The PDK used here is IHP SG13G2 with a modified .lib file: the timing, capacitance and power values were changed, while the .lef, .gds and wire RC files are unchanged. All results below are for the modified .lib, and differ from what the original PDK gives.

==> config.mk <==
export PLATFORM = ihp-sg13g2
export DESIGN_NAME = bus_rr_arbiter
export DESIGN_NICKNAME = d
export VERILOG_FILES = /design/src/rtl/bus_arb_pkg.sv /design/src/rtl/bus_arb_lane.sv /design/src/rtl/bus_rr_arbiter.sv
export SDC_FILE = /design/constraint.sdc
export NUM_CORES = 1
export LEC_CHECK = 0
export BUFFER_PORTS_ARGS = -buffer_cell sg13g2_buf_2
export CAP_MARGIN = 20
export CORE_ASPECT_RATIO = 1.2
export CORE_MARGIN = 24
export CORE_UTILIZATION = 35
export DETAILED_ROUTE_END_ITERATION = 7
export GPL_ROUTABILITY_DRIVEN = 0
export LIB_FILES = /design/modified/sg13g2_stdcell_typ_1p20V_25C.lib
export SLEW_MARGIN = 20
export SYNTH_ARGS = -nofsm -noshare
export SYNTH_HDL_FRONTEND = slang
export SYNTH_SLANG_ARGS = --single-unit
==> constraint.sdc <==
create_clock -name clk -period 4.72 [get_ports clk]
set_input_delay 0.236 -clock clk [delete_from_list [all_inputs] [get_ports clk]]
set_output_delay 0.236 -clock clk [all_outputs]
set_load 0.05 [all_outputs]
==> src/rtl/bus_arb_pkg.sv <==
// Shared types and helpers for the round-robin bus arbiter.
// Helpers work on fixed-width vectors; callers cast to their own device count.
package bus_arb_pkg;

    localparam int unsigned ADDR_W  = 8;
    localparam int unsigned MAX_DRV = 32;
    localparam int unsigned IDX_W   = $clog2(MAX_DRV);

    typedef enum logic [1:0] {
        IDLE = 2'd0,
        POP  = 2'd1,
        WAIT = 2'd2,
        PUSH = 2'd3
    } arb_state_e;

    // First requester at or after ptr, searching circularly over n devices.
    function automatic logic [IDX_W-1:0] rr_pick(
        input logic [MAX_DRV-1:0] req,
        input logic [IDX_W-1:0]   ptr,
        input int unsigned        n
    );
        logic [IDX_W-1:0] pick;
        logic             found;
        pick  = ptr;
        found = 1'b0;
        for (int unsigned i = 0; i < MAX_DRV; i++) begin
            int unsigned idx;
            idx = (32'(ptr) + i) % n;
            if (!found && (i < n) && req[IDX_W'(idx)]) begin
                pick  = IDX_W'(idx);
                found = 1'b1;
            end
        end
        return pick;
    endfunction

    // Target set for a destination field; empty means undeliverable.
    function automatic logic [MAX_DRV-1:0] dst_mask(
        input logic [ADDR_W-1:0] dst,
        input logic [IDX_W-1:0]  src,
        input int unsigned       drvrs,
        input logic [ADDR_W-1:0] broadcast
    );
        logic [MAX_DRV-1:0] m;
        m = '0;
        if (dst == broadcast) begin
            for (int unsigned i = 0; i < MAX_DRV; i++) begin
                m[IDX_W'(i)] = (i < drvrs) && (i != 32'(src));
            end
        end else if (32'(dst) < drvrs) begin
            m[IDX_W'(dst)] = 1'b1;
        end
        return m;
    endfunction

endpackage

==> src/rtl/bus_arb_lane.sv <==
// One bus lane: grant a pending source, pop its head, decode the destination,
// wait for room at every target, then push once (or drop).
module bus_arb_lane
    import bus_arb_pkg::*;
#(
    parameter int unsigned       drvrs     = 4,
    parameter int unsigned       pckg_sz   = 16,
    parameter logic [ADDR_W-1:0] broadcast = 8'h8F,
    parameter int unsigned       max_wait  = 64
) (
    input  logic                             clk,
    input  logic                             reset,
    input  logic [drvrs-1:0]                 pndng,
    input  logic [drvrs-1:0][pckg_sz-1:0]    d_pop,
    input  logic [drvrs-1:0]                 full,
    output logic [drvrs-1:0]                 pop,
    output logic [drvrs-1:0]                 push,
    output logic [drvrs-1:0][pckg_sz-1:0]    d_push,
    output logic                             busy,
    output logic [15:0]                      drop_cnt
);

    localparam int unsigned SEL_W  = (drvrs > 1) ? $clog2(drvrs) : 1;
    localparam int unsigned WAIT_W = $clog2(max_wait + 1);
    localparam int unsigned CNT_W  = 16;

    arb_state_e          state_q, state_d;
    logic [SEL_W-1:0]    grant_q, grant_d;
    logic [SEL_W-1:0]    ptr_q, ptr_d;
    logic [pckg_sz-1:0]  pkt_q, pkt_d;
    logic [drvrs-1:0]    mask_q, mask_d;
    logic [WAIT_W-1:0]   wait_q, wait_d;
    logic [CNT_W-1:0]    drop_q, drop_d;
    logic [drvrs-1:0]    pop_q, pop_d;
    logic [drvrs-1:0]    push_q, push_d;
    logic                busy_q, busy_d;
    logic [SEL_W-1:0]    ptr_nxt_c;

    assign ptr_nxt_c = (grant_q == SEL_W'(drvrs - 1)) ? '0 : grant_q + SEL_W'(1);

    always_comb begin
        logic drop_evt;
        state_d  = state_q;
        grant_d  = grant_q;
        ptr_d    = ptr_q;
        pkt_d    = pkt_q;
        mask_d   = mask_q;
        wait_d   = wait_q;
        drop_d   = drop_q;
        pop_d    = '0;
        push_d   = '0;
        drop_evt = 1'b0;

        case (state_q)
            IDLE: begin
                wait_d = '0;
                if (|pndng) begin
                    grant_d = SEL_W'(rr_pick(MAX_DRV'(pndng), IDX_W'(ptr_q), drvrs));
                    pop_d   = drvrs'(1) << grant_d;
                    state_d = POP;
                end
            end
            POP: begin
                pkt_d  = d_pop[grant_q];
                mask_d = drvrs'(dst_mask(d_pop[grant_q][pckg_sz-1 -: ADDR_W],
                                         IDX_W'(grant_q), drvrs, broadcast));
                wait_d = '0;
                if (mask_d == '0) begin
                    drop_evt = 1'b1;
                    ptr_d    = ptr_nxt_c;
                    state_d  = IDLE;
                end else begin
                    state_d  = WAIT;
                end
            end
            WAIT: begin
                // All-or-nothing: every target must be ready in the same cycle.
                if ((mask_q & full) == '0) begin
                    push_d  = mask_q;
                    ptr_d   = ptr_nxt_c;
                    state_d = PUSH;
                end else if (wait_q == WAIT_W'(max_wait - 1)) begin
                    drop_evt = 1'b1;
                    ptr_d    = ptr_nxt_c;
                    state_d  = IDLE;
                end else begin
                    wait_d = wait_q + WAIT_W'(1);
                end
            end
            PUSH: begin
                state_d = IDLE;
            end
            default: begin
                state_d = IDLE;
            end
        endcase

        if (drop_evt && (drop_q != '1)) begin
            drop_d = drop_q + CNT_W'(1);
        end
        busy_d = (state_d != IDLE);
    end

    always_ff @(posedge clk or negedge reset) begin
        if (!reset) begin
            state_q <= IDLE;
            grant_q <= '0;
            ptr_q   <= '0;
            pkt_q   <= '0;
            mask_q  <= '0;
            wait_q  <= '0;
            drop_q  <= '0;
            pop_q   <= '0;
            push_q  <= '0;
            busy_q  <= 1'b0;
        end else begin
            state_q <= state_d;
            grant_q <= grant_d;
            ptr_q   <= ptr_d;
            pkt_q   <= pkt_d;
            mask_q  <= mask_d;
            wait_q  <= wait_d;
            drop_q  <= drop_d;
            pop_q   <= pop_d;
            push_q  <= push_d;
            busy_q  <= busy_d;
        end
    end

    assign pop      = pop_q;
    assign push     = push_q;
    assign d_push   = {drvrs{pkt_q}};
    assign busy     = busy_q;
    assign drop_cnt = drop_q;

endmodule

==> src/rtl/bus_rr_arbiter.sv <==
// Round-robin packet arbiter: one independent lane per bus.
module bus_rr_arbiter
    import bus_arb_pkg::*;
#(
    parameter int unsigned       bits      = 1,
    parameter int unsigned       drvrs     = 4,
    parameter int unsigned       pckg_sz   = 16,
    parameter logic [ADDR_W-1:0] broadcast = 8'h8F,
    parameter int unsigned       max_wait  = 64
) (
    input  logic                                     clk,
    input  logic                                     reset,
    input  logic [bits-1:0][drvrs-1:0]               pndng,
    input  logic [bits-1:0][drvrs-1:0][pckg_sz-1:0]  D_pop,
    input  logic [bits-1:0][drvrs-1:0]               full,
    output logic [bits-1:0][drvrs-1:0]               pop,
    output logic [bits-1:0][drvrs-1:0]               push,
    output logic [bits-1:0][drvrs-1:0][pckg_sz-1:0]  D_push,
    output logic [bits-1:0]                          busy,
    output logic [bits-1:0][15:0]                    drop_cnt
);

    for (genvar b = 0; b < bits; b++) begin : g_lane
        bus_arb_lane #(
            .drvrs     (drvrs),
            .pckg_sz   (pckg_sz),
            .broadcast (broadcast),
            .max_wait  (max_wait)
        ) u_lane (
            .clk      (clk),
            .reset    (reset),
            .pndng    (pndng[b]),
            .d_pop    (D_pop[b]),
            .full     (full[b]),
            .pop      (pop[b]),
            .push     (push[b]),
            .d_push   (D_push[b]),
            .busy     (busy[b]),
            .drop_cnt (drop_cnt[b])
        );
    end

endmodule

==> ihp-sg13g2_excerpts/config.mk <==
# Excerpt of ihp-sg13g2/config.mk
# The design's config.mk overrides what is set with ?=.
export DONT_USE_CELLS += \
sg13g2_lgcp_1 \
sg13g2_sighold \
sg13g2_slgcp_1 \
sg13g2_dfrbp_2
export IO_PLACER_V ?= Metal2
export IO_PLACER_H ?= Metal3
export MIN_ROUTING_LAYER    ?= Metal2
export MAX_ROUTING_LAYER    ?= Metal5
==> ihp-sg13g2_excerpts/tech.lef <==
# Excerpt of ihp-sg13g2/lef/sg13g2_tech.lef
LAYER Metal2
  TYPE ROUTING ;
  DIRECTION VERTICAL ;
  PITCH 0.48 ;
  WIDTH 0.20 ;
END Metal2
LAYER Metal3
  TYPE ROUTING ;
  DIRECTION HORIZONTAL ;
  PITCH 0.42 ;
  WIDTH 0.20 ;
END Metal3
LAYER Metal4
  TYPE ROUTING ;
  DIRECTION VERTICAL ;
  PITCH 0.48 ;
  WIDTH 0.20 ;
END Metal4
LAYER Metal5
  TYPE ROUTING ;
  DIRECTION HORIZONTAL ;
  PITCH 0.42 ;
  WIDTH 0.20 ;
END Metal5
# Excerpt of ihp-sg13g2/lef/sg13g2_stdcell.lef
SITE CoreSite
  CLASS CORE ;
  SIZE 0.48 BY 3.78 ;
END CoreSite
==> ihp-sg13g2_excerpts/setRC.tcl <==
# Excerpt of ihp-sg13g2/setRC.tcl
# kohm/um and pF/um, for estimates until the routed wires are extracted.
set_layer_rc -layer Metal2 -resistance 2.53519E-03 -capacitance 1.69121E-04
set_layer_rc -layer Metal3 -resistance 1.54329E-03 -capacitance 1.82832E-04
set_layer_rc -layer Metal4 -resistance 6.31424E-04 -capacitance 1.66454E-04
set_layer_rc -layer Metal5 -resistance 6.84051E-04 -capacitance 8.57431E-05
set_wire_rc -signal -resistance 2.07259E-03 -capacitance 1.73072E-04
set_wire_rc -clock -resistance 2.48603E-03 -capacitance 1.44812E-04
==> ihp-sg13g2_excerpts/modified/cells.lib <==
/* modified .lib (not the original values) */
/* An excerpt, not the whole library; the values are the modified ones that the flow read. Cells:
   for some kinds of gate, the type with the most total area after synthesis of run 1. It also
   covers part of the worst setup path after layout of run 1. Delay tables are given for some arcs
   of that path, cut to the rows and columns near its slews and loads. Where several tables fit an
   arc's edges, the slowest sets its delay; tables that set no delay on this path are left out.
   Further tables are examples, with their first few index points only. Other cells, attributes and
   tables are omitted. */
/* /design/modified/sg13g2_stdcell_typ_1p20V_25C.lib (modified) */
library (sg13g2_stdcell_typ_1p20V_25C) {
  delay_model : table_lookup;
  capacitive_load_unit (1,pf);
  leakage_power_unit : "1pW";
  time_unit : "1ns";
  voltage_unit : "1V";
  nom_voltage : 1.2;
  power_lut_template (POWER_7x7ds1) {
    variable_1 : input_transition_time;
    variable_2 : total_output_net_capacitance;
  }
  lu_table_template (TIMING_DELAY_7x7ds1) {
    variable_1 : input_net_transition;
    variable_2 : total_output_net_capacitance;
  }
  power_lut_template (passive_POWER_7x1ds1) {
    variable_1 : input_transition_time;
  }
  cell (sg13g2_a21oi_1) {
    area : 9.072;
    cell_leakage_power : 80.1339;
    pin (Y) {
      direction : "output";
      function : "!((A1*A2)+B1)";
      max_capacitance : 0.3;
      timing () {
        related_pin : "A1";
        timing_sense : negative_unate;
        timing_type : combinational;
        cell_rise (TIMING_DELAY_7x7ds1) {
          index_1 ("0.0186, 0.0966, 0.174");
          index_2 ("0.001, 0.0234, 0.039");
          values ( \
            "0.0647361, 0.24661, 0.370856", \
            "0.100254, 0.291404, 0.416234", \
            "0.119697, 0.329064, 0.455483" \
          );
        }
      }
    }
    pin (A1) {
      direction : "input";
      capacitance : 0.00358656;
      rise_capacitance : 0.00355324;
      fall_capacitance : 0.00361988;
    }
    pin (A2) {
      direction : "input";
      capacitance : 0.00362889;
      rise_capacitance : 0.00368403;
      fall_capacitance : 0.00357376;
    }
    pin (B1) {
      direction : "input";
      capacitance : 0.00342517;
      rise_capacitance : 0.00350907;
      fall_capacitance : 0.00334127;
    }
  }
  cell (sg13g2_and4_1) {
    area : 14.5152;
    cell_leakage_power : 153.428;
    pin (X) {
      direction : "output";
      function : "(A*B*C*D)";
      max_capacitance : 0.3;
      timing () {
        related_pin : "A";
        timing_sense : positive_unate;
        timing_type : combinational;
        cell_rise (TIMING_DELAY_7x7ds1) {
          index_1 ("0.0186, 0.0966, 0.174");
          index_2 ("0.001, 0.0234, 0.039");
          values ( \
            "0.170675, 0.294975, 0.363327", \
            "0.21579, 0.34112, 0.40935", \
            "0.252637, 0.379342, 0.448027" \
          );
        }
      }
    }
    pin (A) {
      direction : "input";
      capacitance : 0.00315179;
      rise_capacitance : 0.00313401;
      fall_capacitance : 0.00316958;
    }
    pin (B) {
      direction : "input";
      capacitance : 0.0033194;
      rise_capacitance : 0.00336525;
      fall_capacitance : 0.00327354;
    }
    pin (C) {
      direction : "input";
      capacitance : 0.00331328;
      rise_capacitance : 0.00337151;
      fall_capacitance : 0.00325506;
    }
    pin (D) {
      direction : "input";
      capacitance : 0.00332387;
      rise_capacitance : 0.00339465;
      fall_capacitance : 0.00325307;
    }
  }
  cell (sg13g2_buf_1) {
    area : 7.2576;
    cell_leakage_power : 71.7061;
    pin (X) {
      direction : "output";
      function : "A";
      max_capacitance : 0.3;
      timing () {
        related_pin : "A";
        timing_sense : positive_unate;
        timing_type : combinational;
        cell_rise (TIMING_DELAY_7x7ds1) {
          index_1 ("0.0966, 0.174, 0.3294");
          index_2 ("0.039, 0.0648, 0.108, 0.18");
          values ( \
            "0.337531, 0.463207, 0.673792, 1.02406", \
            "0.3751, 0.500988, 0.711291, 1.06209", \
            "0.430825, 0.556145, 0.766201, 1.11666" \
          );
        }
      }
      internal_power () {
        related_pin : "A";
        rise_power (POWER_7x7ds1) {
          index_1 ("0.0186, 0.0966, 0.174");
          index_2 ("0.001, 0.0234, 0.039");
          values ( \
            "0.0104002, 0.0111464, 0.0111273", \
            "0.00990635, 0.010518, 0.0106578", \
            "0.00997549, 0.0104242, 0.0104399" \
          );
        }
      }
    }
    pin (A) {
      direction : "input";
      capacitance : 0.00296504;
      rise_capacitance : 0.00300348;
      fall_capacitance : 0.00292661;
    }
  }
  cell (sg13g2_dfrbpq_1) {
    area : 48.9888;
    cell_leakage_power : 413.518;
    pin (Q) {
      direction : "output";
      function : "IQ";
      max_capacitance : 0.3;
      timing () {
        related_pin : "CLK";
        timing_sense : non_unate;
        timing_type : rising_edge;
        cell_rise (TIMING_DELAY_7x7ds1) {
          index_1 ("0.0186, 0.0966, 0.174");
          index_2 ("0.039, 0.0648");
          values ( \
            "0.394659, 0.501746", \
            "0.45167, 0.558223", \
            "0.48972, 0.596256" \
          );
        }
      }
    }
    pin (CLK) {
      direction : "input";
      capacitance : 0.00393295;
      rise_capacitance : 0.00421648;
      fall_capacitance : 0.00360216;
      internal_power () {
        rise_power (passive_POWER_7x1ds1) {
          index_1 ("0.0186, 0.0966");
          values ( \
            "0.0178958, 0.01727" \
          );
        }
      }
    }
    pin (D) {
      direction : "input";
      capacitance : 0.00201586;
      rise_capacitance : 0.00200153;
      fall_capacitance : 0.0020302;
    }
    pin (RESET_B) {
      direction : "input";
      capacitance : 0.00722306;
      rise_capacitance : 0.00723716;
      fall_capacitance : 0.0072113;
    }
    ff (IQ,IQN) {
      clear : "RESET_B'";
      clocked_on : "CLK";
      next_state : "D";
    }
  }
  cell (sg13g2_inv_1) {
    area : 5.4432;
    cell_leakage_power : 42.2121;
    pin (Y) {
      direction : "output";
      function : "!(A)";
      max_capacitance : 0.3;
      timing () {
        related_pin : "A";
        timing_sense : negative_unate;
        timing_type : combinational;
        cell_rise (TIMING_DELAY_7x7ds1) {
          index_1 ("0.0186, 0.0966, 0.174");
          index_2 ("0.001, 0.0234, 0.039");
          values ( \
            "0.0211816, 0.0874438, 0.131981", \
            "0.0410284, 0.1312, 0.177512", \
            "0.0509431, 0.165861, 0.217574" \
          );
        }
      }
    }
    pin (A) {
      direction : "input";
      capacitance : 0.00392841;
      rise_capacitance : 0.0039993;
      fall_capacitance : 0.00385752;
    }
  }
  cell (sg13g2_mux4_1) {
    area : 38.1024;
    cell_leakage_power : 260.386;
    pin (X) {
      direction : "output";
      function : "(A0*(!S0*!S1))+(A1*(S0*!S1))+(A2*(!S0*S1))+(A3*(S0*S1))";
      max_capacitance : 0.3;
      timing () {
        related_pin : "S0";
        timing_sense : negative_unate;
        timing_type : combinational;
        when : "(A2 * !A3 * S1)";
        cell_fall (TIMING_DELAY_7x7ds1) {
          index_1 ("0.3294, 0.6408, 1.263");
          index_2 ("0.001, 0.0234");
          values ( \
            "0.379965, 0.483036", \
            "0.451032, 0.554446", \
            "0.554225, 0.658326" \
          );
        }
      }
      internal_power () {
        related_pin : "S1";
        rise_power (POWER_7x7ds1) {
          index_1 ("0.0186, 0.0966, 0.174");
          index_2 ("0.001, 0.0234, 0.039");
          values ( \
            "0.0141293, 0.0146978, 0.0147846", \
            "0.0146868, 0.0153753, 0.0154205", \
            "0.0152035, 0.0157242, 0.015861" \
          );
        }
      }
    }
    pin (A0) {
      direction : "input";
      capacitance : 0.00253198;
      rise_capacitance : 0.00257155;
      fall_capacitance : 0.00249242;
    }
    pin (A1) {
      direction : "input";
      capacitance : 0.00251136;
      rise_capacitance : 0.0025485;
      fall_capacitance : 0.00247424;
    }
    pin (A2) {
      direction : "input";
      capacitance : 0.00253076;
      rise_capacitance : 0.00256875;
      fall_capacitance : 0.00249276;
    }
    pin (A3) {
      direction : "input";
      capacitance : 0.00258696;
      rise_capacitance : 0.00262388;
      fall_capacitance : 0.00255002;
    }
    pin (S0) {
      direction : "input";
      capacitance : 0.00750639;
      rise_capacitance : 0.0089459;
      fall_capacitance : 0.00606688;
    }
    pin (S1) {
      direction : "input";
      capacitance : 0.00456643;
      rise_capacitance : 0.0046167;
      fall_capacitance : 0.00451615;
    }
  }
  cell (sg13g2_nand2_1) {
    area : 7.2576;
    cell_leakage_power : 52.8096;
    pin (Y) {
      direction : "output";
      function : "!(A*B)";
      max_capacitance : 0.3;
    }
    pin (A) {
      direction : "input";
      capacitance : 0.00395372;
      rise_capacitance : 0.00401087;
      fall_capacitance : 0.00389658;
    }
    pin (B) {
      direction : "input";
      capacitance : 0.00408002;
      rise_capacitance : 0.00424156;
      fall_capacitance : 0.00391847;
    }
  }
  cell (sg13g2_nand2_2) {
    area : 10.8864;
    pin (Y) {
      direction : "output";
      function : "!(A*B)";
      max_capacitance : 0.6;
      timing () {
        related_pin : "B";
        timing_sense : negative_unate;
        timing_type : combinational;
        cell_fall (TIMING_DELAY_7x7ds1) {
          index_1 ("0.0966, 0.174, 0.3294");
          index_2 ("0.001, 0.0468, 0.078");
          values ( \
            "0.0986515, 0.292663, 0.408261", \
            "0.121649, 0.346929, 0.467764", \
            "0.150393, 0.436022, 0.571362" \
          );
        }
      }
    }
    pin (A) {
      direction : "input";
      capacitance : 0.00766052;
      rise_capacitance : 0.00778738;
      fall_capacitance : 0.00753367;
    }
    pin (B) {
      direction : "input";
      capacitance : 0.00782699;
      rise_capacitance : 0.00815466;
      fall_capacitance : 0.00749931;
    }
  }
  cell (sg13g2_nand3_1) {
    area : 9.072;
    pin (Y) {
      direction : "output";
      function : "!(A*B*C)";
      max_capacitance : 0.3;
      timing () {
        related_pin : "C";
        timing_sense : negative_unate;
        timing_type : combinational;
        cell_fall (TIMING_DELAY_7x7ds1) {
          index_1 ("0.174, 0.3294, 0.6408");
          index_2 ("0.001, 0.0234");
          values ( \
            "0.171809, 0.430315", \
            "0.211988, 0.508138", \
            "0.264414, 0.637036" \
          );
        }
      }
    }
    pin (A) {
      direction : "input";
      capacitance : 0.00394528;
      rise_capacitance : 0.00399456;
      fall_capacitance : 0.00389601;
    }
    pin (B) {
      direction : "input";
      capacitance : 0.004123;
      rise_capacitance : 0.00426743;
      fall_capacitance : 0.00397858;
    }
    pin (C) {
      direction : "input";
      capacitance : 0.00408146;
      rise_capacitance : 0.00424734;
      fall_capacitance : 0.00391558;
    }
  }
  cell (sg13g2_nor2_1) {
    area : 7.2576;
    cell_leakage_power : 75.4604;
    pin (Y) {
      direction : "output";
      function : "!(A+B)";
      max_capacitance : 0.3;
    }
    pin (A) {
      direction : "input";
      capacitance : 0.00322312;
      rise_capacitance : 0.00319291;
      fall_capacitance : 0.00325333;
    }
    pin (B) {
      direction : "input";
      capacitance : 0.0030942;
      rise_capacitance : 0.00317234;
      fall_capacitance : 0.00301606;
    }
  }
  cell (sg13g2_nor2b_1) {
    area : 9.072;
    pin (Y) {
      direction : "output";
      function : "!(A+!B_N)";
      max_capacitance : 0.3;
      timing () {
        related_pin : "B_N";
        timing_sense : positive_unate;
        timing_type : combinational;
        cell_fall (TIMING_DELAY_7x7ds1) {
          index_1 ("0.0966, 0.174");
          index_2 ("0.001, 0.0234");
          values ( \
            "0.150488, 0.240417", \
            "0.184278, 0.275806" \
          );
        }
      }
    }
    pin (A) {
      direction : "input";
      capacitance : 0.00309889;
      rise_capacitance : 0.00317722;
      fall_capacitance : 0.00302055;
    }
    pin (B_N) {
      direction : "input";
      capacitance : 0.00240189;
      rise_capacitance : 0.0024339;
      fall_capacitance : 0.00236988;
    }
  }
  cell (sg13g2_nor4_2) {
    area : 21.7728;
    pin (Y) {
      direction : "output";
      function : "!(A+B+C+D)";
      max_capacitance : 0.6;
      timing () {
        related_pin : "B";
        timing_sense : negative_unate;
        timing_type : combinational;
        cell_rise (TIMING_DELAY_7x7ds1) {
          index_1 ("0.0966, 0.174, 0.3294");
          index_2 ("0.001, 0.0468");
          values ( \
            "0.214788, 0.66489", \
            "0.241703, 0.699501", \
            "0.278787, 0.765133" \
          );
        }
      }
    }
    pin (A) {
      direction : "input";
      capacitance : 0.00610441;
      rise_capacitance : 0.00603389;
      fall_capacitance : 0.00617492;
    }
    pin (B) {
      direction : "input";
      capacitance : 0.00606019;
      rise_capacitance : 0.0060418;
      fall_capacitance : 0.00607857;
    }
    pin (C) {
      direction : "input";
      capacitance : 0.00601238;
      rise_capacitance : 0.00604216;
      fall_capacitance : 0.00598261;
    }
    pin (D) {
      direction : "input";
      capacitance : 0.00586601;
      rise_capacitance : 0.0060618;
      fall_capacitance : 0.00567022;
    }
  }
  cell (sg13g2_o21ai_1) {
    area : 9.072;
    cell_leakage_power : 62.0536;
    pin (Y) {
      direction : "output";
      function : "!((A1+A2)*B1)";
      max_capacitance : 0.3;
      timing () {
        related_pin : "A1";
        timing_sense : negative_unate;
        timing_type : combinational;
        cell_rise (TIMING_DELAY_7x7ds1) {
          index_1 ("0.0186, 0.0966, 0.174");
          index_2 ("0.001, 0.0234, 0.039");
          values ( \
            "0.10561, 0.353331, 0.522955", \
            "0.15065, 0.404531, 0.574602", \
            "0.179937, 0.448349, 0.619042" \
          );
        }
      }
    }
    pin (A1) {
      direction : "input";
      capacitance : 0.00421444;
      rise_capacitance : 0.00433023;
      fall_capacitance : 0.00409865;
    }
    pin (A2) {
      direction : "input";
      capacitance : 0.00417575;
      rise_capacitance : 0.00440942;
      fall_capacitance : 0.00394207;
    }
    pin (B1) {
      direction : "input";
      capacitance : 0.00401204;
      rise_capacitance : 0.00412453;
      fall_capacitance : 0.00389955;
    }
  }
  cell (sg13g2_or2_1) {
    area : 9.072;
    cell_leakage_power : 103.406;
    pin (X) {
      direction : "output";
      function : "(A+B)";
      max_capacitance : 0.3;
      timing () {
        related_pin : "A";
        timing_sense : positive_unate;
        timing_type : combinational;
        cell_rise (TIMING_DELAY_7x7ds1) {
          index_1 ("0.0186, 0.0966");
          index_2 ("0.001, 0.0234");
          values ( \
            "0.0884957, 0.192075", \
            "0.146843, 0.251244" \
          );
        }
      }
    }
    pin (A) {
      direction : "input";
      capacitance : 0.00330813;
      rise_capacitance : 0.00329546;
      fall_capacitance : 0.00332077;
    }
    pin (B) {
      direction : "input";
      capacitance : 0.00307814;
      rise_capacitance : 0.00314761;
      fall_capacitance : 0.00300866;
    }
  }
  cell (sg13g2_xor2_1) {
    area : 14.5152;
    cell_leakage_power : 88.7122;
    pin (X) {
      direction : "output";
      function : "(A^B)";
      max_capacitance : 0.3;
      timing () {
        related_pin : "A";
        timing_sense : non_unate;
        timing_type : combinational;
        cell_rise (TIMING_DELAY_7x7ds1) {
          index_1 ("0.0186, 0.0966, 0.174");
          index_2 ("0.001, 0.0234");
          values ( \
            "0.0857403, 0.278374", \
            "0.127516, 0.3267", \
            "0.153081, 0.36738" \
          );
        }
      }
    }
    pin (A) {
      direction : "input";
      capacitance : 0.00574527;
      rise_capacitance : 0.00581365;
      fall_capacitance : 0.00567688;
    }
    pin (B) {
      direction : "input";
      capacitance : 0.00513561;
      rise_capacitance : 0.00521677;
      fall_capacitance : 0.00505445;
    }
  }
}
# results with the modified .lib
* The excerpt's cells in the synthesized netlist of run 1
** Cells by type
- dfrbpq_1 :: count 58, total area 2841.4 µm²
- mux4_1 :: count 16, total area 609.6 µm²
- buf_1 :: count 53, total area 384.7 µm²
- nand2_1 :: count 25, total area 181.4 µm²
- xor2_1 :: count 10, total area 145.2 µm²
- a21oi_1 :: count 15, total area 136.1 µm²
- and4_1 :: count 7, total area 101.6 µm²
- nand3_1 :: count 11, total area 99.8 µm²
- o21ai_1 :: count 10, total area 90.7 µm²
- nor2_1 :: count 11, total area 79.8 µm²
- inv_1 :: count 11, total area 59.9 µm²
- nor2b_1 :: count 5, total area 45.4 µm²
- or2_1 :: count 3, total area 27.2 µm²
- nand2_2 :: count 2, total area 21.8 µm²
- nor4_2 :: count 1, total area 21.8 µm²
- types not in the excerpt (19) :: count 81, total area 1115.7 µm²
- total :: count 319, total area 5961.9 µm²

* Cell delays on the worst setup path of the routed design of run 1
Loads are pin plus wire capacitance. Wire resistance can move a delay away from a plain table lookup.
** Start of the path
- Path kind :: reg2reg
- Launch clock arrival :: 0.6304 ns
** Arc by arc
- dfrbpq_1 :: timing arc CLK -> Q, transitions rise -> rise, wire delay to the input 0.0000 ns, input transition 0.0629 ns, fanout 8, output load 0.0530 pF, cell delay 0.4848 ns, output arrival 1.1151 ns
- buf_1 :: timing arc A -> X, transitions rise -> rise, wire delay to the input 0.0002 ns, input transition 0.3263 ns, fanout 7, output load 0.0682 pF, cell delay 0.5705 ns, output arrival 1.6859 ns
- mux4_1 :: timing arc S0 -> X, transitions rise -> fall, wire delay to the input 0.0013 ns, input transition 0.4928 ns, fanout 3, output load 0.0188 pF, cell delay 0.4989 ns, output arrival 2.1860 ns
- nor4_2 :: timing arc B -> Y, transitions fall -> rise, wire delay to the input 0.0003 ns, input transition 0.1258 ns, fanout 2, output load 0.0155 pF, cell delay 0.3681 ns, output arrival 2.5545 ns
- nand2_2 :: timing arc B -> Y, transitions rise -> fall, wire delay to the input 0.0002 ns, input transition 0.3100 ns, fanout 8, output load 0.0409 pF, cell delay 0.3880 ns, output arrival 2.9428 ns
- nand4_1 :: timing arc B -> Y, transitions fall -> rise, wire delay to the input 0.0011 ns, input transition 0.3034 ns, fanout 2, output load 0.0081 pF, cell delay 0.2284 ns, output arrival 3.1722 ns
- buf_1 :: timing arc A -> X, transitions rise -> rise, wire delay to the input 0.0001 ns, input transition 0.2052 ns, fanout 8, output load 0.0477 pF, cell delay 0.4279 ns, output arrival 3.6002 ns
- nand3_1 :: timing arc C -> Y, transitions rise -> fall, wire delay to the input 0.0012 ns, input transition 0.3488 ns, fanout 1, output load 0.0034 pF, cell delay 0.2471 ns, output arrival 3.8484 ns
- nor2b_1 :: timing arc B_N -> Y, transitions fall -> fall, wire delay to the input 0.0000 ns, input transition 0.1622 ns, fanout 1, output load 0.0028 pF, cell delay 0.1864 ns, output arrival 4.0348 ns
** At the end point
- Arrival time :: 4.0348 ns
- Required time :: 5.1763 ns
- Setup slack :: 1.1415 ns

# results with the modified .lib
==> flow_summary.ini, run 1 <==
[floorplanning]
taps = 0
die_w_um = 167.1
io_pins = 163
die_height_um = 191.0
start_util_pct = 35.81
row_count = 37
die_area_mm2 = 0.03192
core_mm2 = 0.01665

[flow_run]
cap_violations = 0

[synthesis]
synthMostInstantiatedCell = dfrbpq_1
seq_area_frac_synth_pct = 47.66
synth_top_cell_area_share_pct = 47.66
synth_comb_area_leader = multiplexers
synth_top_area_cell = dfrbpq_1
ys_top_cells_by_count = dfrbpq_1, buf_1, nand2_1
synth_xor_area_share_pct = 3.652
synthFlopType = dfrbpq_1
syn_nets = 393
syn_inst = 319
synth_area_mm2 = 0.005962
muxShareOfSynthArea_pct = 17.53
postSynthAreaPerCell_um2 = 18.69
synth_compound_area_share_pct = 6.540
synth-simple-area-share_pct = 15.61
synth_warnings = 1
yosysUniqueCellTypes = 34
synth_seq_cells = 58
yosys-top-cells-area = dfrbpq_1, mux4_1, mux2_1

[sta]
maxSlewViolCount = 0
fin_skew_ns = 0.01127
finalCriticalPeriod_ns = 3.578
setup_viol = 0
holdWs_ns = 0.05385
finalHoldViolations = 0
fmax_mhz = 279.4
finalCritPeriodShare_pct = 75.82
fin_setup_tns_ns = 0
slew_headroom_pct = 66.78
worst_pin_slew_ns = 0.8329
rsz0062_at_grt = no
drv_fanout = 1

[power]
powerDensity_mw_per_mm2 = 557.4
p_leak_nw = 492.1
ir_drop_uv = 10820

[run_status]
status = finished, violations left
failed_checks = max-fanout violations

[layout]
n_fill_cell = 967
seqCellArea_mm2 = 0.002841
nets = 536
multi_input_area_mm2 = 0.002584
area_delta_synth_final_pct = 32.26
final_layout_size_suffix_gt1_share_pct = 39.70
antennaDiodeCount = 0

[routing]
finalWirelength_mm = 14.82
drcViolationCount = 0
drtAntennaViolNets = 0
drt-pass1-iter-count = 4
vias = 2671
via_per_inst = 5.732
drt_iter0_drc = 186
wire_per_inst_um = 31.80

[clock_network]
cts_setup_buffers = 0
tritoncts = done
clk_pin_slew_ns = 0.06
clk_latency_ns = 0.64
ctsHoldBuffers = 0
ctsHtreeMaxLevel = 4
post_cts_resized = 0
clockRootBuffer = buf_8
clock_path_buffers = 2
cts_sinks = 58
cts_made_buffers = 17

[setup_path]
cp.required_ns = 5.18
startpoint_type = flip-flop
arrival_ns = 4.03
crit_type = reg2reg
worstPathMaxFanout = 8
end_kind = flip-flop

[grt]
grt_pass1_vias = 2837
grt_pass1_wl_mm = 21.76
gr-total-overflow = 0
grtUsageTotal_pct = 6.289
grt_max_degree = 17
antenna_found_initial = 0

[placement]
port_buffers = 162
dp_hpwl_mm = 12.44

[min_path]
min_path_type = in2reg
[report_power, final]
group | internal [W] | switching (W) | total [W]
registers | 0.00139 | 0.000115 | 0.00151
clock network | 0.000974 | 0.000236 | 0.00121
logic | 0.000847 | 0.000832 | 0.00168
[layer usage]
metal   routed length (µm)  track usage, %  up-vias  share of wire (%)
Metal4                 107               0        0               0.72
Metal1                   -               -     1432                  -
Metal5                   0               0        -                  0
Metal3                6513           9.808       19                 44
Metal2                8198           16.07     1220                 55
[final timing paths]
kind / startpoint / slack [ns] / cells past startpoint / endpoint
setup reg to reg: g_lane[0].u_lane.grant_q[1] / 1.14 / 8 / g_lane[0].u_lane.drop_cnt[0]
hold reg to reg: g_lane[0].u_lane.wait_q[6] / 0.47 / 1 / g_lane[0].u_lane.wait_q[5]
hold / removal: pndng[1] / 0.05 / 3 / g_lane[0].u_lane.pop[2]
min in group asynchronous: reset / 0.71 / 2 / g_lane[0].u_lane.drop_cnt[10]
setup / recovery: g_lane[0].u_lane.grant_q[1] / 1.14 / 8 / g_lane[0].u_lane.drop_cnt[0]
max in group asynchronous: reset / 2.42 / 5 / g_lane[0].u_lane.pkt_q[11]
[metrics by stage]
step	instances	total power (W)	cell area [µm²]	util (%)	setup WS (ns)
after floorplan	319	0.002865	5962	-	2.006
after global placement	442	0.003208	7087	42.57	1.232
after detailed placement	442	0.003225	7087	42.57	1.127
after CTS	465	0.004428	7869	47.26	1.095
after global routing	466	0.004535	7885	47.36	0.7621
final	466	0.004395	7885	47.36	1.142
[logic make-up (layout without fill, tap and decap cells)]
group	after synthesis	after routing
AO/OA/AOI/OAI	38	38
XOR/XNOR	15	15
AND/OR/NAND/NOR	100	100
multiplexers	40	40
buffers and inverters	68	215
flip-flops	58	58
[layout by cell type (no fill, tap or decap), types with 2 or more instances in the layout]
cell	count
nand3_1	11
nand2_2	2
nor3_1	4
or2_1	3
a22oi_1	5
nand4_1	6
o21ai_1	10
a21o_1	4
nor4_1	2
inv_1	17
and4_1	7
a221oi_1	3
mux4_1	16
buf_1	17
dfrbpq_1	58
nand2_1	25
nor2_1	11
nand2b_1	6
xor2_1	10
and3_1	3
mux2_1	24
xnor2_1	5
nor2b_1	5
and2_1	11
a21oi_1	15
buf_16	16
buf_2	163
[critical path: stages (launching register included)]
cell,delay [ns]
dfrbpq_1,0.48
buf_1,0.57
mux4_1,0.50
nor4_2,0.37
nand2_2,0.39
nand4_1,0.23
buf_1,0.43
nand3_1,0.25
nor2b_1,0.19
[cell type report]
class | instances | share of cell area, %
clock buffers | 17 | 9.503
clock inverters | 6 | 0.4142
inverters | 11 | 0.7593
multi-input cells | 193 | 32.77
flip-flops and latches | 58 | 36.03
repair buffers | 181 | 20.52
[registers in the layout, summed over array words and instances (netlist names)]
name and cells:
g_lane.u_lane.drop_cnt 16, g_lane.u_lane.pkt_q 16, g_lane.u_lane.wait_q 7, g_lane.u_lane.mask_q 4
g_lane.u_lane.pop 4, g_lane.u_lane.push 4, g_lane.u_lane.grant_q 2, g_lane.u_lane.ptr_q 2
g_lane.u_lane.state_q 2, g_lane.u_lane.busy 1
(Power assumes the default switching activity.)
==> inputs of run 2 (changes only) <==
- clock period: 4.72 -> 3.67 ns (I/O delays scaled with it)
# results with the modified .lib
==> run 2 against run 1 <==
Effect of this change: the flow still finishes with violations (max-fanout violations); global-route usage is 0.077 points higher; final area is 0.71% higher; final cell count is 1.3% higher; via count is 1.3% higher; largest power group unchanged.
==> flow_summary.ini, run 2 (synthesized netlist as in run 1, its figures left out) <==
[run_status]
status = finished, violations left
failed_checks = max-fanout violations

[power]
p_switching_w = 0.001529
p_int_w = 0.004136
p_seq_share_pct = 34.3
ir_drop_uv = 12690
p_total_w = 0.005665
p_leak_nw = 490.9
powerDensity_mw_per_mm2 = 713.4
sw_frac_of_total_pct = 26.99
clockPowerShare_pct = 27.5
p_comb_share_pct = 38.2

[flow_run]
cap_violations = 0

[grt]
grtUsageTotal_pct = 6.366
grtUsagemetal2_pct = 15.89
gr-total-overflow = 0
grt_pass1_wl_mm = 22.24
use_metal4_pct = 0
grt_max_degree = 17
grt_use_metal3_pct = 10.22
top_usage_layer = Metal2
grt_pass1_vias = 2899
antenna_found_initial = 0

[sta]
rsz0062_at_grt = no
holdWs_ns = 0.03874
finalCritPeriodShare_pct = 90.14
fin_skew_ns = 0.006756
maxSlewViolCount = 0
setup_viol = 0
fin_setup_tns_ns = 0
finalCriticalPeriod_ns = 3.308
fmax_mhz = 302.3
finalHoldViolations = 0
drv_fanout = 1
worst_pin_slew_ns = 0.8022
slew_headroom_pct = 68.01

[setup_path]
cpMaxStageDelayCell = dfrbpq_1
max_stage_delay_ns = 0.54
startpoint_type = flip-flop
crit_family = buffers and inverters
worstPathMaxFanout = 8
crit_chain = buf_2, mux4_1, nor2b_1, nand3_1, nand4_1, buf_1, a21oi_1, xor2_1
cp.required_ns = 4.11
crit_type = reg2reg
worst-path-buf-inv = 2
end_kind = flip-flop
arrival_ns = 3.75

[routing]
wire_per_inst_um = 31.86
finalWirelength_mm = 15.04
drcViolationCount = 0
vias = 2707
drt_iter0_drc = 128
drtAntennaViolNets = 0
via_per_inst = 5.735
drt-pass1-iter-count = 4

[layout]
layout_commonest_cell = buf_2
nets = 542
area_delta_synth_final_pct = 33.20
final_layout_size_suffix_gt1_share_pct = 39.62
antennaDiodeCount = 0
final_area_mm2 = 0.007942
mostFrequentLayoutCells = buf_2, dfrbpq_1, nand2_1

[clock_network]
cts_sinks = 58
clk_pin_slew_ns = 0.06
clk_latency_ns = 0.63
ctsHtreeMaxLevel = 4
clockRootBuffer = buf_8
cts_made_buffers = 17
clock_path_buffers = 2
post_cts_resized = 0
tritoncts = done

[floorplanning]
die_w_um = 167.1
io_pins = 163
row_count = 37
die_area_mm2 = 0.03192
start_util_pct = 35.81
die_height_um = 191.0
taps = 0
core_mm2 = 0.01665

[min_path]
min_path_type = in2reg

[placement]
dp_hpwl_mm = 12.57
post_dp_cell_area_mm2 = 0.007105
port_buffers = 162
==> run 2: cell count changes in the layout (fill, tap and decap cells not counted) <==
cell           change
buf_1              +3
buf_2              +2
dlygate4sd3_1      +1
==> run 2: worst min-delay path: cells and delay by family <==
kind	cells	cell delay [ns]
buf+inv	1	0.09
mux	2	0.31
==> run 2: final cells by class <==
type                    instances  area [µm²]
clock buffers                  17       749.3
clock inverters                 6       32.66
fillers                       961        8707
inverters                      11       59.88
multi-input cells             193        2584
flip-flops and latches         58        2841
repair buffers                187        1675
==> run 2: final timing paths <==
check                                            startpoint                             to  slack (ns)  depth (start not counted)
worst min register to register   g_lane[0].u_lane.wait_q[6]     g_lane[0].u_lane.wait_q[5]        0.46                          1
worst min-delay path                              D_pop[35]      g_lane[0].u_lane.pkt_q[3]        0.04                          3
worst max register to register  g_lane[0].u_lane.grant_q[1]   g_lane[0].u_lane.drop_cnt[6]        0.36                          8
max in group asynchronous                             reset      g_lane[0].u_lane.pkt_q[9]        1.78                          4
min in group asynchronous                             reset  g_lane[0].u_lane.drop_cnt[10]        0.67                          2
worst max-delay path            g_lane[0].u_lane.grant_q[1]   g_lane[0].u_lane.drop_cnt[6]        0.36                          8
==> run 2: metrics by stage <==
stage               utilization, %  cells  setup slack (ns)
floorplan                        -    319            0.9564
global placement             42.68    444            0.4507
detailed placement           42.68    444            0.3084
CTS                          47.57    469            0.2616
global route                 47.70    472            0.1363
finish                       47.70    472            0.3618
==> run 2: repair_timing <==
| action | 4_1_cts | 5_1_grt |
|---|---|---|
| setup endpoints to repair | 0 | 1 |
| hold buffers | 2 | 0 |
| setup buffers | 0 | 3 |
| hold endpoints to repair | 4 | 0 |
==> run 2: metal layers <==
metal	vias to the layer above	routed length (µm)
Metal1	1448	-
Metal2	1239	8124
Metal3	20	6772
Metal5	-	0
Metal4	0	139
==> run 2: power groups by stage <==
| stage | logic (W) | registers [W] | clock network (W) |
|---|---|---|---|
| 6_report | 0.00216 | 0.00194 | 0.00156 |
| 2_1_floorplan | 0.00152 | 0.00216 | 0 |
| 5_1_grt | 0.00225 | 0.00197 | 0.00161 |
| 4_1_cts | 0.00218 | 0.00195 | 0.00158 |
| 3_5_place_dp | 0.00218 | 0.00198 | 0 |
| 3_3_place_gp | 0.00217 | 0.00196 | 0 |
==> inputs of run 3 (changes only) <==
- ABC_AREA: not set -> 1
- REMOVE_ABC_BUFFERS: not set -> 1
# results with the modified .lib
==> run 3 against run 2 <==
Effect of this change: the flow still finishes with violations (max-fanout violations); non-clock buffer count grew 13; maximum frequency decreased by 1.1%; combinational power rose by 17%; register-to-register slack got worse by 0.04 ns; core utilization is 1.4 points higher; critical endpoint is now g_lane[0].u_lane.drop_cnt[2]; largest cell class unchanged; largest power group unchanged.
==> flow_summary.ini, run 3 <==
[synthesis]
synth_top_cell_area_share_pct = 46.84
synth_seq_cells = 58
yosysUniqueCellTypes = 28
ys_top_cells_by_count = nor2_1, dfrbpq_1, buf_1
postSynthAreaPerCell_um2 = 14.18
synth_area_mm2 = 0.006067
seq_area_frac_synth_pct = 46.84
syn_inst = 428
synthMostInstantiatedCell = nor2_1
synth_warnings = 1
synthFlopType = dfrbpq_1
yosys-top-cells-area = dfrbpq_1, nor2_1, buf_1
synth_top_area_cell = dfrbpq_1

[sta]
worst_pin_slew_ns = 0.6822
finalCriticalPeriod_ns = 3.344
finalHoldViolations = 0
setup_viol = 0
maxSlewViolCount = 0
finalCritPeriodShare_pct = 91.11
fin_skew_ns = 0.01174
fmax_mhz = 299.1
rsz0062_at_grt = no
drv_fanout = 1
slew_headroom_pct = 72.79
fin_setup_tns_ns = 0

[layout]
antennaDiodeCount = 0
final_layout_size_suffix_gt1_share_pct = 35.02
area_delta_synth_final_pct = 35.92
multi_input_area_mm2 = 0.002482
n_fill_cell = 1015
mostFrequentLayoutCells = buf_2, nor2_1, dfrbpq_1
seqCellArea_mm2 = 0.002841
layout_commonest_cell = buf_2
nets = 664

[floorplanning]
start_util_pct = 36.15
core_mm2 = 0.01678
taps = 0
row_count = 37
die_height_um = 192.2
io_pins = 163
die_w_um = 168.2
die_area_mm2 = 0.03233

[clock_network]
clockRootBuffer = buf_8
clock_path_buffers = 2
tritoncts = done
cts_made_buffers = 17
clk_latency_ns = 0.64
cts_sinks = 58
ctsHtreeMaxLevel = 4
clk_pin_slew_ns = 0.06

[grt]
grt_pass1_vias = 3422
antenna_found_initial = 0
grt_pass1_wl_mm = 23.29
grtUsageTotal_pct = 6.601
gr-total-overflow = 0
grt_max_degree = 17

[run_status]
status = finished, violations left
failed_checks = max-fanout violations

[routing]
wire_per_inst_um = 26.29
vias = 3180
drt-pass1-iter-count = 4
wl_metal2_mm = 7.826
drt_iter0_drc = 198
drcViolationCount = 0
via_per_inst = 5.354
dr_wl_metal4_um = 88
drtAntennaViolNets = 0
wl_metal3_mm = 7.697
finalWirelength_mm = 15.62

[placement]
port_buffers = 162
dp_hpwl_mm = 13.04

[power]
ir_drop_uv = 9666
powerDensity_mw_per_mm2 = 748.3
p_leak_nw = 478.7
p_total_w = 0.006171

[flow_run]
cap_violations = 0

[setup_path]
arrival_ns = 3.79
end_kind = flip-flop
worstPathMaxFanout = 5
crit_type = reg2reg
cp.required_ns = 4.12
startpoint_type = flip-flop

[min_path]
min_path_type = in2async
==> run 3: changes by cell type after synthesis, sizes merged, moves of 7 or more <==
| cell | change |
|---|---|
| a21oi | +22 |
| a22oi | +21 |
| and4 | -7 |
| inv | +39 |
| mux2 | -21 |
| mux4 | -16 |
| nor2 | +58 |
| nor2b | +20 |
| nor3 | +19 |
| xnor2 | +7 |
| xor2 | -7 |
==> run 3: worst paths after layout <==
| path | cells after the start | from | slack, ns | endpoint |
|---|---|---|---|---|
| max | 9 | g_lane[0].u_lane.drop_cnt[1] | 0.33 | g_lane[0].u_lane.drop_cnt[2] |
| min reg2reg | 2 | g_lane[0].u_lane.wait_q[6] | 0.48 | g_lane[0].u_lane.wait_q[6] |
| max reg2reg | 9 | g_lane[0].u_lane.drop_cnt[1] | 0.33 | g_lane[0].u_lane.drop_cnt[2] |
| min in group clk | 4 | D_pop[54] | 0.05 | g_lane[0].u_lane.pkt_q[6] |
| max in group asynchronous | 4 | reset | 2.57 | g_lane[0].u_lane.push[1] |
| min | 1 | reset | 0.03 | g_lane[0].u_lane.drop_cnt[12] |
==> run 3: cell families after synthesis <==
logic type	after synthesis	synth area share, %
buffers and inverters	107	12.26
AO/OA/AOI/OAI	77	12.87
multiplexers	3	0.8973
AND/OR/NAND/NOR	168	23.54
XOR/XNOR	15	3.589
flip-flops	58	46.84
==> run 3: final cells by class <==
| cell class | count | area share [%] |
|---|---|---|
| clock inverter | 6 | 0.3960 |
| multi-input combinational | 263 | 30.10 |
| inverter | 50 | 3.344 |
| sequential | 58 | 34.46 |
| clock buffer | 17 | 9.087 |
| timing repair buffer | 200 | 22.62 |
==> run 3: per-stage QoR <==
step,cells,setup slack (ns),instance area [µm²],util (%),hold slack [ns]
3_5_place_dp,558,0.05196,7256,43.23,0.4437
6_report,594,0.3262,8246,49.14,0.02935
4_1_cts,591,0.01943,8201,48.86,0.02796
5_1_grt,594,0.008777,8246,49.14,0.01446
2_1_floorplan,371,0.2417,5599,-,0.3280
3_3_place_gp,558,0.2051,7256,43.23,0.4331
==> run 3: what timing repair did <==
| item | 4_1_cts | 5_1_grt |
|---|---|---|
| hold endpoints to repair | 5 | 0 |
| setup buffers | 0 | 3 |
| resized for setup | 0 | 7 |
| hold buffers | 10 | 0 |
| setup endpoints to repair | 0 | 9 |
==> run 3: report_power, final <==
group          switching [W]  internal [W]  total (W)
logic                0.00143       0.00110    0.00253
registers           0.000165       0.00192    0.00208
clock network       0.000304       0.00125    0.00156
total                0.00190       0.00427    0.00617
==> run 3: routing by layer <==
metal	GRT usage (%)	part of all wire [%]
Metal2	15.34	50
Metal3	11.47	49
Metal5	0	0.019
Metal4	0	0.56
==> run 3: critical path: stages, from the launching register on <==
cell and delay [ns]:
dfrbpq_1 0.38, nand2_2 0.19, nor3_2 0.33, nand4_1 0.39, nor3_1 0.33, nand3_1 0.34
nor3_2 0.31, nand3_1 0.53, a21oi_1 0.23, nor2_1 0.13
